### src/rtl/imem_loader_if.sv
// Byte-stream input and instruction-memory write bus of the loader.
// master = loader side, slave = stream source / memory side.
interface imem_loader_if #(
   parameter int ADDR_W = 8
);
   logic              rx_valid;
   logic [7:0]        rx_data;
   logic              rx_ready;
   logic              imem_wr_en;
   logic [ADDR_W-1:0] imem_wr_addr;
   logic [31:0]       imem_wr_data;

   modport master (
      input  rx_valid, rx_data,
      output rx_ready, imem_wr_en, imem_wr_addr, imem_wr_data
   );

   modport slave (
      output rx_valid, rx_data,
      input  rx_ready, imem_wr_en, imem_wr_addr, imem_wr_data
   );
endinterface

### src/rtl/imem_loader.sv
// Loads a framed byte stream (LEN, N LE words, XOR CHK) into instruction memory, holding the core meanwhile.
// Write strobe lands one cycle after a word's 4th byte; rx_ready depends on state only, one byte per cycle.
module imem_loader #(
   parameter int ADDR_W      = 8,
   parameter int DEPTH_WORDS = 64
) (
   input  logic          clk,
   input  logic          reset,
   input  logic          load_req,
   imem_loader_if.master bus,
   output logic          core_hold,
   output logic          done,
   output logic          error
);

   localparam int         CNT_W   = $clog2(DEPTH_WORDS) + 1;
   localparam logic [7:0] DEPTH_B = 8'(DEPTH_WORDS);

   localparam logic [2:0] S_IDLE = 3'd0;
   localparam logic [2:0] S_LEN  = 3'd1;
   localparam logic [2:0] S_DATA = 3'd2;
   localparam logic [2:0] S_CHK  = 3'd3;
   localparam logic [2:0] S_DONE = 3'd4;
   localparam logic [2:0] S_ERR  = 3'd5;

   logic [2:0]        state_q,    state_d;
   logic [CNT_W-1:0]  word_cnt_q, word_cnt_d;
   logic [CNT_W-1:0]  len_q,      len_d;
   logic [1:0]        byte_cnt_q, byte_cnt_d;
   logic [7:0]        xor_q,      xor_d;
   logic [23:0]       asm_q,      asm_d;
   logic              wr_en_q,    wr_en_d;
   logic [ADDR_W-1:0] wr_addr_q,  wr_addr_d;
   logic [31:0]       wr_data_q,  wr_data_d;

   logic             rx_ready;
   logic             accept;
   logic [CNT_W-1:0] word_inc;

   assign rx_ready = (state_q == S_LEN) || (state_q == S_DATA) || (state_q == S_CHK);
   assign accept   = bus.rx_valid && rx_ready;
   assign word_inc = word_cnt_q + CNT_W'(1);

   always_comb begin
      state_d    = state_q;
      word_cnt_d = word_cnt_q;
      len_d      = len_q;
      byte_cnt_d = byte_cnt_q;
      xor_d      = xor_q;
      asm_d      = asm_q;
      wr_en_d    = 1'b0;
      wr_addr_d  = wr_addr_q;
      wr_data_d  = wr_data_q;

      case (state_q)
         S_IDLE, S_DONE, S_ERR: begin
            if (load_req) begin
               state_d    = S_LEN;
               word_cnt_d = '0;
               byte_cnt_d = '0;
               xor_d      = '0;
            end
         end

         S_LEN: begin
            if (accept) begin
               if ((bus.rx_data == 8'd0) || (bus.rx_data > DEPTH_B)) begin
                  state_d = S_ERR;
               end else begin
                  len_d   = CNT_W'(bus.rx_data);
                  state_d = S_DATA;
               end
            end
         end

         S_DATA: begin
            if (accept) begin
               xor_d      = xor_q ^ bus.rx_data;
               byte_cnt_d = byte_cnt_q + 2'd1;
               case (byte_cnt_q)
                  2'd0: asm_d[7:0]   = bus.rx_data;
                  2'd1: asm_d[15:8]  = bus.rx_data;
                  2'd2: asm_d[23:16] = bus.rx_data;
                  default: begin
                     // Top byte goes straight into the write register; no need to store it.
                     wr_en_d    = 1'b1;
                     wr_addr_d  = ADDR_W'({word_cnt_q, 2'b00});
                     wr_data_d  = {bus.rx_data, asm_q};
                     word_cnt_d = word_inc;
                     if (word_inc == len_q) begin
                        state_d = S_CHK;
                     end
                  end
               endcase
            end
         end

         S_CHK: begin
            if (accept) begin
               state_d = (bus.rx_data == xor_q) ? S_DONE : S_ERR;
            end
         end

         default: state_d = S_IDLE;
      endcase
   end

   always_ff @(posedge clk) begin
      if (reset) begin
         state_q    <= S_IDLE;
         word_cnt_q <= '0;
         len_q      <= '0;
         byte_cnt_q <= '0;
         xor_q      <= '0;
         asm_q      <= '0;
         wr_en_q    <= 1'b0;
         wr_addr_q  <= '0;
         wr_data_q  <= '0;
      end else begin
         state_q    <= state_d;
         word_cnt_q <= word_cnt_d;
         len_q      <= len_d;
         byte_cnt_q <= byte_cnt_d;
         xor_q      <= xor_d;
         asm_q      <= asm_d;
         wr_en_q    <= wr_en_d;
         wr_addr_q  <= wr_addr_d;
         wr_data_q  <= wr_data_d;
      end
   end

   assign bus.rx_ready     = rx_ready;
   assign bus.imem_wr_en   = wr_en_q;
   assign bus.imem_wr_addr = wr_addr_q;
   assign bus.imem_wr_data = wr_data_q;

   assign core_hold = (state_q != S_DONE);
   assign done      = (state_q == S_DONE);
   assign error     = (state_q == S_ERR);

endmodule

### src/flat_wrapper.sv
// flat-port wrapper written by rule: the top's interface ports become plain ports
module imem_loader_flat 
#(
   parameter int ADDR_W      = 8,
   parameter int DEPTH_WORDS = 64
)
  (clk, reset, load_req, core_hold, done, error, bus_rx_valid, bus_rx_data, bus_rx_ready, bus_imem_wr_en, bus_imem_wr_addr, bus_imem_wr_data);
  imem_loader_if #(.ADDR_W(ADDR_W)) bus_i ();
  input  logic clk;
  input  logic reset;
  input  logic load_req;
  output logic core_hold;
  output logic done;
  output logic error;
  input wire logic [$bits(bus_i.rx_valid)-1:0] bus_rx_valid;
  input wire logic [$bits(bus_i.rx_data)-1:0] bus_rx_data;
  output wire logic [$bits(bus_i.rx_ready)-1:0] bus_rx_ready;
  output wire logic [$bits(bus_i.imem_wr_en)-1:0] bus_imem_wr_en;
  output wire logic [$bits(bus_i.imem_wr_addr)-1:0] bus_imem_wr_addr;
  output wire logic [$bits(bus_i.imem_wr_data)-1:0] bus_imem_wr_data;
  assign bus_i.rx_valid = bus_rx_valid;
  assign bus_i.rx_data = bus_rx_data;
  assign bus_rx_ready = bus_i.rx_ready;
  assign bus_imem_wr_en = bus_i.imem_wr_en;
  assign bus_imem_wr_addr = bus_i.imem_wr_addr;
  assign bus_imem_wr_data = bus_i.imem_wr_data;
  imem_loader #(.ADDR_W(ADDR_W), .DEPTH_WORDS(DEPTH_WORDS)) u_core (.clk(clk), .reset(reset), .load_req(load_req), .bus(bus_i), .core_hold(core_hold), .done(done), .error(error));
endmodule
### config.mk
export PLATFORM = ihp-sg13g2
export DESIGN_NAME = imem_loader_flat
export DESIGN_NICKNAME = d
export VERILOG_FILES = /design/src/rtl/imem_loader_if.sv /design/src/rtl/imem_loader.sv /design/src/flat_wrapper.sv
export SDC_FILE = /design/constraint.sdc
export NUM_CORES = 1
export LEC_CHECK = 0
export BUFFER_PORTS_ARGS = -buffer_cell sg13g2_buf_2
export CORE_MARGIN = 25
export CORE_UTILIZATION = 45
export DETAILED_ROUTE_END_ITERATION = 16
export MAX_ROUTING_LAYER = Metal4
export PLACE_DENSITY_LB_ADDON = 0.2
export SYNTH_ARGS = -nofsm -noshare
export SYNTH_HDL_FRONTEND = slang
export SYNTH_SLANG_ARGS = --single-unit
### constraint.sdc
create_clock -name clk -period 1.1 [get_ports clk]
set_input_delay 0.055 -clock clk [delete_from_list [all_inputs] [get_ports clk]]
set_output_delay 0.055 -clock clk [all_outputs]
set_load 0.005 [all_outputs]
### ihp-sg13g2_excerpts/config.mk
# From ihp-sg13g2/config.mk (excerpt)
# A value set with ?= is a default, which the design's own settings replace.
export DONT_USE_CELLS += \
sg13g2_lgcp_1 \
sg13g2_sighold \
sg13g2_slgcp_1 \
sg13g2_dfrbp_2
export IO_PLACER_V ?= Metal2
export IO_PLACER_H ?= Metal3
export MIN_ROUTING_LAYER    ?= Metal2
export MAX_ROUTING_LAYER    ?= Metal5
### ihp-sg13g2_excerpts/tech.lef
# From ihp-sg13g2/lef/sg13g2_tech.lef (excerpt)
LAYER Metal1
  TYPE ROUTING ;
  DIRECTION HORIZONTAL ;
  PITCH 0.42 ;
  WIDTH 0.16 ;
END Metal1
LAYER Metal2
  TYPE ROUTING ;
  DIRECTION VERTICAL ;
  PITCH 0.48 ;
  WIDTH 0.20 ;
END Metal2
LAYER Metal3
  TYPE ROUTING ;
  DIRECTION HORIZONTAL ;
  PITCH 0.42 ;
  WIDTH 0.20 ;
END Metal3
LAYER Metal4
  TYPE ROUTING ;
  DIRECTION VERTICAL ;
  PITCH 0.48 ;
  WIDTH 0.20 ;
END Metal4
LAYER Metal5
  TYPE ROUTING ;
  DIRECTION HORIZONTAL ;
  PITCH 0.42 ;
  WIDTH 0.20 ;
END Metal5
# From ihp-sg13g2/lef/sg13g2_stdcell.lef (excerpt)
SITE CoreSite
  CLASS CORE ;
  SIZE 0.48 BY 3.78 ;
END CoreSite
### ihp-sg13g2_excerpts/setRC.tcl
# From ihp-sg13g2/setRC.tcl (excerpt)
# kohm/um and pF/um, for estimates until the routed wires are extracted.
set_layer_rc -layer Metal2 -resistance 2.53519E-03 -capacitance 1.69121E-04
set_layer_rc -layer Metal3 -resistance 1.54329E-03 -capacitance 1.82832E-04
set_layer_rc -layer Metal4 -resistance 6.31424E-04 -capacitance 1.66454E-04
set_layer_rc -layer Metal5 -resistance 6.84051E-04 -capacitance 8.57431E-05
set_wire_rc -signal -resistance 2.07259E-03 -capacitance 1.73072E-04
set_wire_rc -clock -resistance 2.48603E-03 -capacitance 1.44812E-04
### ihp-sg13g2_excerpts/cells.lib
/* Excerpt of the cell library that the flow read, with its values unchanged. It holds, for a
   selection of cell families, the type with the most total area after synthesis. Some cells of the
   worst setup path after synthesis are included. Delay tables are given for some arcs of that path,
   cut to the rows and columns near its slews and loads. Other cells, attributes and tables are
   omitted. */
/* ihp-sg13g2/lib/sg13g2_stdcell_typ_1p20V_25C.lib */
library (sg13g2_stdcell_typ_1p20V_25C) {
  delay_model : table_lookup;
  capacitive_load_unit (1,pf);
  leakage_power_unit : "1pW";
  time_unit : "1ns";
  voltage_unit : "1V";
  nom_temperature : 25;
  nom_voltage : 1.2;
  operating_conditions (sg13g2_stdcell_typ_1p20V_25C) {
    process : 1;
    temperature : 25;
    voltage : 1.2;
  }
  lu_table_template (TIMING_DELAY_7x7ds1) {
    variable_1 : input_net_transition;
    variable_2 : total_output_net_capacitance;
  }
  cell (sg13g2_a21oi_1) {
    area : 9.072;
    cell_leakage_power : 114.477;
    pin (Y) {
      direction : "output";
      function : "!((A1*A2)+B1)";
      timing () {
        related_pin : "A2";
        timing_sense : negative_unate;
        timing_type : combinational;
        cell_fall (TIMING_DELAY_7x7ds1) {
          index_1 ("0.0186, 0.0966, 0.174");
          index_2 ("0.001, 0.0234");
          values ( \
            "0.0437264, 0.138243", \
            "0.0725252, 0.175583", \
            "0.0914559, 0.207923" \
          );
        }
      }
    }
    pin (A1) {
      direction : "input";
      capacitance : 0.00301392;
    }
    pin (A2) {
      direction : "input";
      capacitance : 0.00304949;
    }
    pin (B1) {
      direction : "input";
      capacitance : 0.00287829;
    }
  }
  cell (sg13g2_and2_1) {
    area : 9.072;
    pin (X) {
      direction : "output";
      function : "(A*B)";
      timing () {
        related_pin : "B";
        timing_sense : positive_unate;
        timing_type : combinational;
        cell_rise (TIMING_DELAY_7x7ds1) {
          index_1 ("0.0186, 0.0966");
          index_2 ("0.001, 0.0234");
          values ( \
            "0.0708644, 0.139707", \
            "0.101782, 0.171414" \
          );
        }
      }
    }
    pin (A) {
      direction : "input";
      capacitance : 0.00254256;
    }
    pin (B) {
      direction : "input";
      capacitance : 0.00253612;
    }
  }
  cell (sg13g2_buf_4) {
    area : 14.5152;
    pin (X) {
      direction : "output";
      function : "A";
      timing () {
        related_pin : "A";
        timing_sense : positive_unate;
        timing_type : combinational;
        cell_rise (TIMING_DELAY_7x7ds1) {
          index_1 ("0.0186, 0.0966, 0.174");
          index_2 ("0.001, 0.0936");
          values ( \
            "0.0708627, 0.146472", \
            "0.112562, 0.189354", \
            "0.142069, 0.221334" \
          );
        }
      }
    }
    pin (A) {
      direction : "input";
      capacitance : 0.00370215;
    }
  }
  cell (sg13g2_buf_8) {
    area : 23.5872;
    pin (X) {
      direction : "output";
      function : "A";
      timing () {
        related_pin : "A";
        timing_sense : positive_unate;
        timing_type : combinational;
        cell_rise (TIMING_DELAY_7x7ds1) {
          index_1 ("0.0186, 0.0966, 0.174");
          index_2 ("0.001, 0.1872");
          values ( \
            "0.0558704, 0.128711", \
            "0.0936785, 0.167695", \
            "0.118276, 0.194256" \
          );
        }
      }
    }
    pin (A) {
      direction : "input";
      capacitance : 0.00856578;
    }
  }
  cell (sg13g2_dfrbpq_1) {
    area : 48.9888;
    cell_leakage_power : 510.516;
    pin (Q) {
      direction : "output";
      function : "IQ";
      timing () {
        related_pin : "CLK";
        timing_sense : non_unate;
        timing_type : rising_edge;
        cell_fall (TIMING_DELAY_7x7ds1) {
          index_1 ("0.0186, 0.0966");
          index_2 ("0.001, 0.0234");
          values ( \
            "0.154285, 0.209118", \
            "0.191894, 0.246853" \
          );
        }
      }
    }
    pin (CLK) {
      direction : "input";
      capacitance : 0.00276968;
    }
    pin (D) {
      direction : "input";
      capacitance : 0.00141962;
    }
    pin (RESET_B) {
      direction : "input";
      capacitance : 0.00508666;
    }
    ff (IQ,IQN) {
      clear : "RESET_B'";
      clocked_on : "CLK";
      next_state : "D";
    }
  }
  cell (sg13g2_nand2_1) {
    area : 7.2576;
    cell_leakage_power : 81.2456;
    pin (Y) {
      direction : "output";
      function : "!(A*B)";
    }
    pin (A) {
      direction : "input";
      capacitance : 0.00288593;
    }
    pin (B) {
      direction : "input";
      capacitance : 0.00297812;
    }
  }
  cell (sg13g2_nand2b_1) {
    area : 9.072;
    pin (Y) {
      direction : "output";
      function : "!(!A_N*B)";
      timing () {
        related_pin : "A_N";
        timing_sense : positive_unate;
        timing_type : combinational;
        cell_rise (TIMING_DELAY_7x7ds1) {
          index_1 ("0.0186, 0.0966");
          index_2 ("0.001, 0.0234");
          values ( \
            "0.0520899, 0.117563", \
            "0.0854411, 0.151485" \
          );
        }
      }
    }
    pin (A_N) {
      direction : "input";
      capacitance : 0.00224218;
    }
    pin (B) {
      direction : "input";
      capacitance : 0.00302537;
    }
  }
  cell (sg13g2_nor3_2) {
    area : 16.3296;
    pin (Y) {
      direction : "output";
      function : "!(A+B+C)";
      timing () {
        related_pin : "C";
        timing_sense : negative_unate;
        timing_type : combinational;
        cell_rise (TIMING_DELAY_7x7ds1) {
          index_1 ("0.0186, 0.0966");
          index_2 ("0.001, 0.0468");
          values ( \
            "0.0462979, 0.253526", \
            "0.0695274, 0.282839" \
          );
        }
      }
    }
    pin (A) {
      direction : "input";
      capacitance : 0.00575969;
    }
    pin (B) {
      direction : "input";
      capacitance : 0.0057518;
    }
    pin (C) {
      direction : "input";
      capacitance : 0.00557185;
    }
  }
}
After elaboration in Yosys (flattened, before gate mapping)
Cells that the tools add are included.

Flip-flop bits (word level): 90. Input bits: 12. Output and inout bits: 45.

Add/sub/neg operators: 2. Order comparisons: 1. Eq/ne operators: 16. Muxes and demuxes: 20. Bitwise gates (word level): 5. Reductions and logical operators: 19.

Operators by type and width (number): $mux W3 (7); $mux W7 (3); $reduce_and A3 Y1 (6); $mux W8 (2); $pmux W8 S2 (1); $pmux W7 S2 (1); $pmux W3 S4 (1); $reduce_or A3 Y1 (3); $eq A8 B8 Y1 (1); $gt A8 B7 Y1 const B (1); $logic_not A8 Y1 (1); $xor A8 B8 Y8 (1); $add A7 B1 Y7 const B (1); $eq A7 B7 Y1 (1); $eq A3 B2 Y1 const B (2); $eq A3 B3 Y1 const B (2); $ne A2 B1 Y1 const B (3); $ne A2 B2 Y1 const B (3); $reduce_and A6 Y1 (1); $mux W2 (2); $not A1 Y1 (4); $pmux W2 S2 (1); $reduce_and A4 Y1 (1); $eq A3 B1 Y1 const B (1); 10 further kinds (13).

Logic depth before layout (Yosys ltp)
Word-level depth: 6. Gate-level depth with buffers: 9.

Worst setup path before layout
Ideal clock, no wire load.

Kind: reg2reg. Start point: register u_core.state_q[0]. End point: register u_core.asm_q[22]. Library setup time: 0.126 ns. Arrival time: 0.955 ns. Required time: 0.974 ns. Setup slack: 0.019 ns. Stages on the path, launching flop included: 9. Cell sequence: dfrbpq_1 nand2b_2 nor3_2 nor2b_2 and2_1 buf_4 buf_8 nand2b_1 a21oi_1.

Longest elaborated chain between the ends: 5. Elaborated cells on any way between the ends: 7.

Ends and longest elaborated chain: start, declared (line imem_loader.sv:26) `logic [2:0] state_q, state_d;`; start signal, assigned (line imem_loader.sv:120) `state_q <= state_d;`; $eq A3 B1 Y1 / $eq A3 B2 Y1 (equally long branches) (line imem_loader.sv:40, imem_loader.sv:55); $logic_or A1 B1 Y1 (2 in a row) (line imem_loader.sv:40) `assign rx_ready = (state_q == S_LEN) || (state_q == S_DATA) || (state_q == S_CHK);`; $logic_and A1 B1 Y1 (line imem_loader.sv:41) `assign accept = bus.rx_valid && rx_ready;`; $reduce_and A3 Y1 (no line) *; end signal, assigned (line imem_loader.sv:125) `asm_q <= asm_d;`; end, declared (line imem_loader.sv:31) `logic [23:0] asm_q, asm_d;`.

Every way passes the cells marked *; elsewhere a longest branch is shown, timed or not. A chain may end at the register's enable or synchronous reset.

Worst setup path after layout
Start point: register u_core.state_q[0]. End point: register u_core.asm_q[21].

Same word-level chain as after synthesis.

Use of the excerpt's cells after synthesis
Instances and area: dfrbpq_1 (number 90, total area 4409.0 um^2); nand2_1 (number 123, total area 892.7 um^2); a21oi_1 (number 75, total area 680.4 um^2); buf_4 (number 8, total area 116.1 um^2); nand2b_1 (number 11, total area 99.8 um^2); and2_1 (number 6, total area 54.4 um^2); buf_8 (number 2, total area 47.2 um^2); nor3_2 (number 1, total area 16.3 um^2); other types (28) (number 188, total area 1823.0 um^2); all cells (number 504, total area 8138.9 um^2).

Worst setup path after synthesis, arc by arc
Ideal clock, no wire load.

Kind: reg2reg. Launch clock arrival: 0.0000 ns.

Arc by arc: dfrbpq_1 (timing arc CLK to Q, transitions rise to fall, input transition 0.0000 ns, output load 0.0163 pF, arc delay 0.1827 ns); nand2b_2 (timing arc A_N to Y, transitions fall to fall, input transition 0.0583 ns, output load 0.0105 pF, arc delay 0.1252 ns); nor3_2 (timing arc C to Y, transitions fall to rise, input transition 0.0472 ns, output load 0.0132 pF, arc delay 0.1104 ns); nor2b_2 (timing arc B_N to Y, transitions rise to rise, input transition 0.1207 ns, output load 0.0110 pF, arc delay 0.1540 ns); and2_1 (timing arc B to X, transitions rise to rise, input transition 0.0650 ns, output load 0.0039 pF, arc delay 0.0981 ns); buf_4 (timing arc A to X, transitions rise to rise, input transition 0.0308 ns, output load 0.0223 pF, arc delay 0.0948 ns); buf_8 (timing arc A to X, transitions rise to rise, input transition 0.0398 ns, output load 0.0293 pF, arc delay 0.0773 ns); nand2b_1 (timing arc A_N to Y, transitions rise to rise, input transition 0.0290 ns, output load 0.0031 pF, arc delay 0.0626 ns); a21oi_1 (timing arc A2 to Y, transitions rise to fall, input transition 0.0289 ns, output load 0.0014 pF, arc delay 0.0494 ns).

Arrival time: 0.9546 ns. Required time: 0.9740 ns. Setup slack: 0.0194 ns.

==> summary.md <==
| Metric | Value |
|---|---|
| Row count | 35 |
| Gpl congestion | 0.6178 |
| Synthesis-stage register bit count | 90 |
| Total global routing overflow | 0 |
| Chip Height | 184.5 µm |
| Slew HR | 88.42% |
| Avg WL per Cell | 22.27 µm |
| Setup TNS | -4.285 ns |
| Final Core Density | ~62% |
| Max-fanout violation count | 1 |
| Critical-path maximum fanout | 8 |
| Post-route ant nets | 0 |
| H-tree lvl count | 4 |
| Sequential fraction of the synthesis area | ~54% |
| Via count | 3844 |
| Pre-antenna DRT Iters | 4 |
| TritonCTS clock tree | built |
| Post-Syn Area per Cell | 16.15 µm² |
| Synth unique cells | 36 |
| Leakage power | 479.0 nW |
| Area of the core | between 15000 and 20000 µm² |
| Clock root buffer | buf_4 |
| Setup violators final | 78 |
| CP Launch Type | register |
| Maximum clock frequency | 845.5 MHz |
| Main synth FF type | dfrbpq_1 |
| Largest net degree at the start of global routing | 17 |
| Initial DRC Count | 219 |
| DR vias/cell | 5.266 |
| Tot GR Track Use | 8.950% |
| Syn Inst Count | slightly above 500 |
| Buffers added on ports | 54 |
| Clk Latency, worst-skew pair | around 0.34 ns |
| Clk pin slew, worst setup/hold paths | roughly 0.03 ns |
| Total die area | about 34000 µm² |
| Minimum clock period after layout | 1.183 ns |
| Hold crit path type | primary input to register |
| Tap cells | 0 |
| Worst-margin pin slew | 0.2903 ns |
| WHS | 0.03150 ns |
| Max clock buf depth | 2 |
| Final hold vios | 0 |
| VDD IR-drop max | 57.03 mV |
| Clock net sink count | 90 |
| Share of cells above drive strength 1 | 30.41% |
| Ant. Diodes | 0 |
| Layout Cells excl Fill | 730 |
| Pins Over Slew Limit | 0 |
| Critical path class | register to register |
| Number of global-route vias before repair | 3962 |
| Flop-to-flop setup slack | -0.08 ns |
| RSZ-0062 raised after global routing | yes |
| Starting density of the core | 45.94% |
| Power density cells | 716.2 nW/µm² |
| Num CTS Buffers | 17 |
| First-pass GRT wire length | 25140 µm |
| Clk_skew | around 0.0052 ns |
| Total wire length | between 15000 and 20000 µm |
| Cell Area, Synth | 8139 µm² |
| CP Capture Type | register |
| Arrival time at the worst endpoint | 1.39 ns |
| Maxcap violations | 0 |
| Failing checks | fanout limit, setup timing |
| Layout overhead on the synthesized area | 35.15% |
| Final period util | 107.5% |
| Ys Warns | 1 |
| Worst endpoint required time | 1.31 ns |
| NumNets Final | 738 |
| PnR worst setup slack | -0.08270 ns |
| Ports | 57 |
| DRC | 0 |
| Status | finished, violations left |
| Dpl cells | 694 |
| Initial antenna violation count | 0 |
| Die X | 184.5 µm |
| DP HPWL | 12100 µm |
-- routing by layer --
| layer | up-vias | global-route usage, % | wire length (µm) |
|---|---|---|---|
| Metal5 | - | - | 0 |
| Metal4 | 0 | 0 | 397 |
| Metal2 | 1684 | 16.94 | 9336 |
| Metal1 | 2094 | - | - |
| Metal3 | 66 | 9.689 | 6524 |
-- cell type report --
| type | count | area (µm²) |
|---|---|---|
| tie | 92 | 667.7 |
| clock inverter | 6 | 32.66 |
| clock buffer | 17 | 391.9 |
| timing repair buffer | 163 | 1825 |
| sequential | 90 | 4420 |
| fill | 948 | 6717 |
| multi-input combinational | 352 | 3603 |
| inverter | 10 | 59.88 |
-- synthesized netlist by cell type (3+ instances only) --
cell / instances / area [µm²]
nand2b_1: 11 / 99.79
mux2_1: 9 / 163.3
and2_1: 6 / 54.43
dfrbpq_1: 90 / 4409
nand4_1: 3 / 32.66
a21o_1: 5 / 63.50
nor2b_1: 30 / 272.2
nand3_1: 5 / 45.36
xnor2_1: 4 / 58.06
nor2_1: 21 / 152.4
a21oi_1: 75 / 680.4
inv_1: 10 / 54.43
nor3_1: 4 / 36.29
buf_4: 8 / 116.1
buf_2: 16 / 145.2
or2_1: 5 / 45.36
nand3b_1: 4 / 50.80
o21ai_1: 16 / 145.2
nor4_1: 6 / 65.32
buf_1: 24 / 174.2
a22oi_1: 12 / 130.2
nand2_1: 123 / 892.7
-- power by group --
group          internal (mW)  total, mW  switching [mW]
sequential              4.59       4.64          0.0545
combinational          0.636       1.30           0.664
clock                   1.11       1.94           0.825
total                   6.34       7.88            1.54
-- per-stage QoR --
stage / cell area (µm²) / setup WS [ns] / total power [mW]
6_report: 11000 / -0.08270 / 7.879
5_1_grt: 11000 / -0.1611 / 8.178
4_1_cts: 10670 / -0.07356 / 7.718
3_5_place_dp: 9716 / -0.1754 / 5.705
3_3_place_gp: 9716 / -0.1341 / 5.678
2_1_floorplan: 8793 / 0.01941 / 5.329
-- sequential cells by signal, indices dropped and copies added, names as in the netlist --
name / count
u_core.bus.imem_wr_data: 32
u_core.asm_q: 24
u_core.xor_q: 8
u_core.len_q: 7
u_core.word_cnt_q: 7
u_core.bus.imem_wr_addr: 6
u_core.state_q: 3
u_core.byte_cnt_q: 2
u_core.bus.imem_wr_en: 1
-- layout by cell type, fill, tap and decap left out, types with 3 or more instances in the layout --
master    count
nand2_2      49
nor4_1        4
xnor2_1       4
buf_1        66
nor2_1       19
nor4_2        3
nor2b_2       4
nand4_1       3
nor3_1        3
buf_16        3
a21oi_1      40
mux2_1        9
o21ai_1      16
buf_4         4
or2_1         5
a21o_1        5
nand2_1      74
nand3_1       5
a21oi_2      36
tiehi        90
and2_2        5
buf_2        67
dfrbpq_1     84
inv_1        15
nand3b_1      4
nor2b_1      27
a22oi_1      12
dfrbpq_2      6
buf_8        39
nand2b_1     11
-- critical path: stages (launching register included) --
cell	delay [ns]
dfrbpq_2	0.19
nand2b_2	0.11
nor3_2	0.16
nor2b_2	0.18
and2_2	0.17
buf_8	0.10
nand2_2	0.05
a21oi_2	0.08
-- kinds of logic after synthesis --
logic type,Yosys count,share of synthesized area [%]
simple gates,228,23.27
compound gates,110,12.88
flops,90,54.17
buf+inv,60,6.599
mux,9,2.006
xor+xnor,5,0.8917
other cells,2,0.1783
-- repair_timing --
item                                   4_1_cts  5_1_grt
resized for setup                           88       55
endpoints found under the hold margin        1        0
setup buffers                                6        8
setup endpoints to repair                   87       90
hold buffers                                 1        0
pin swaps                                   42       26
-- final timing paths --
kind	startpoint	end	depth (start not counted)
max reg2reg	u_core.state_q[0]	u_core.asm_q[21]	7
min	reset	u_core.bus.imem_wr_data[12]	3
max	u_core.state_q[0]	u_core.asm_q[21]	7
min reg2reg	u_core.bus.imem_wr_data[18]	u_core.bus.imem_wr_data[18]	2
No activity file was read; power rests on OpenSTA's default activity.
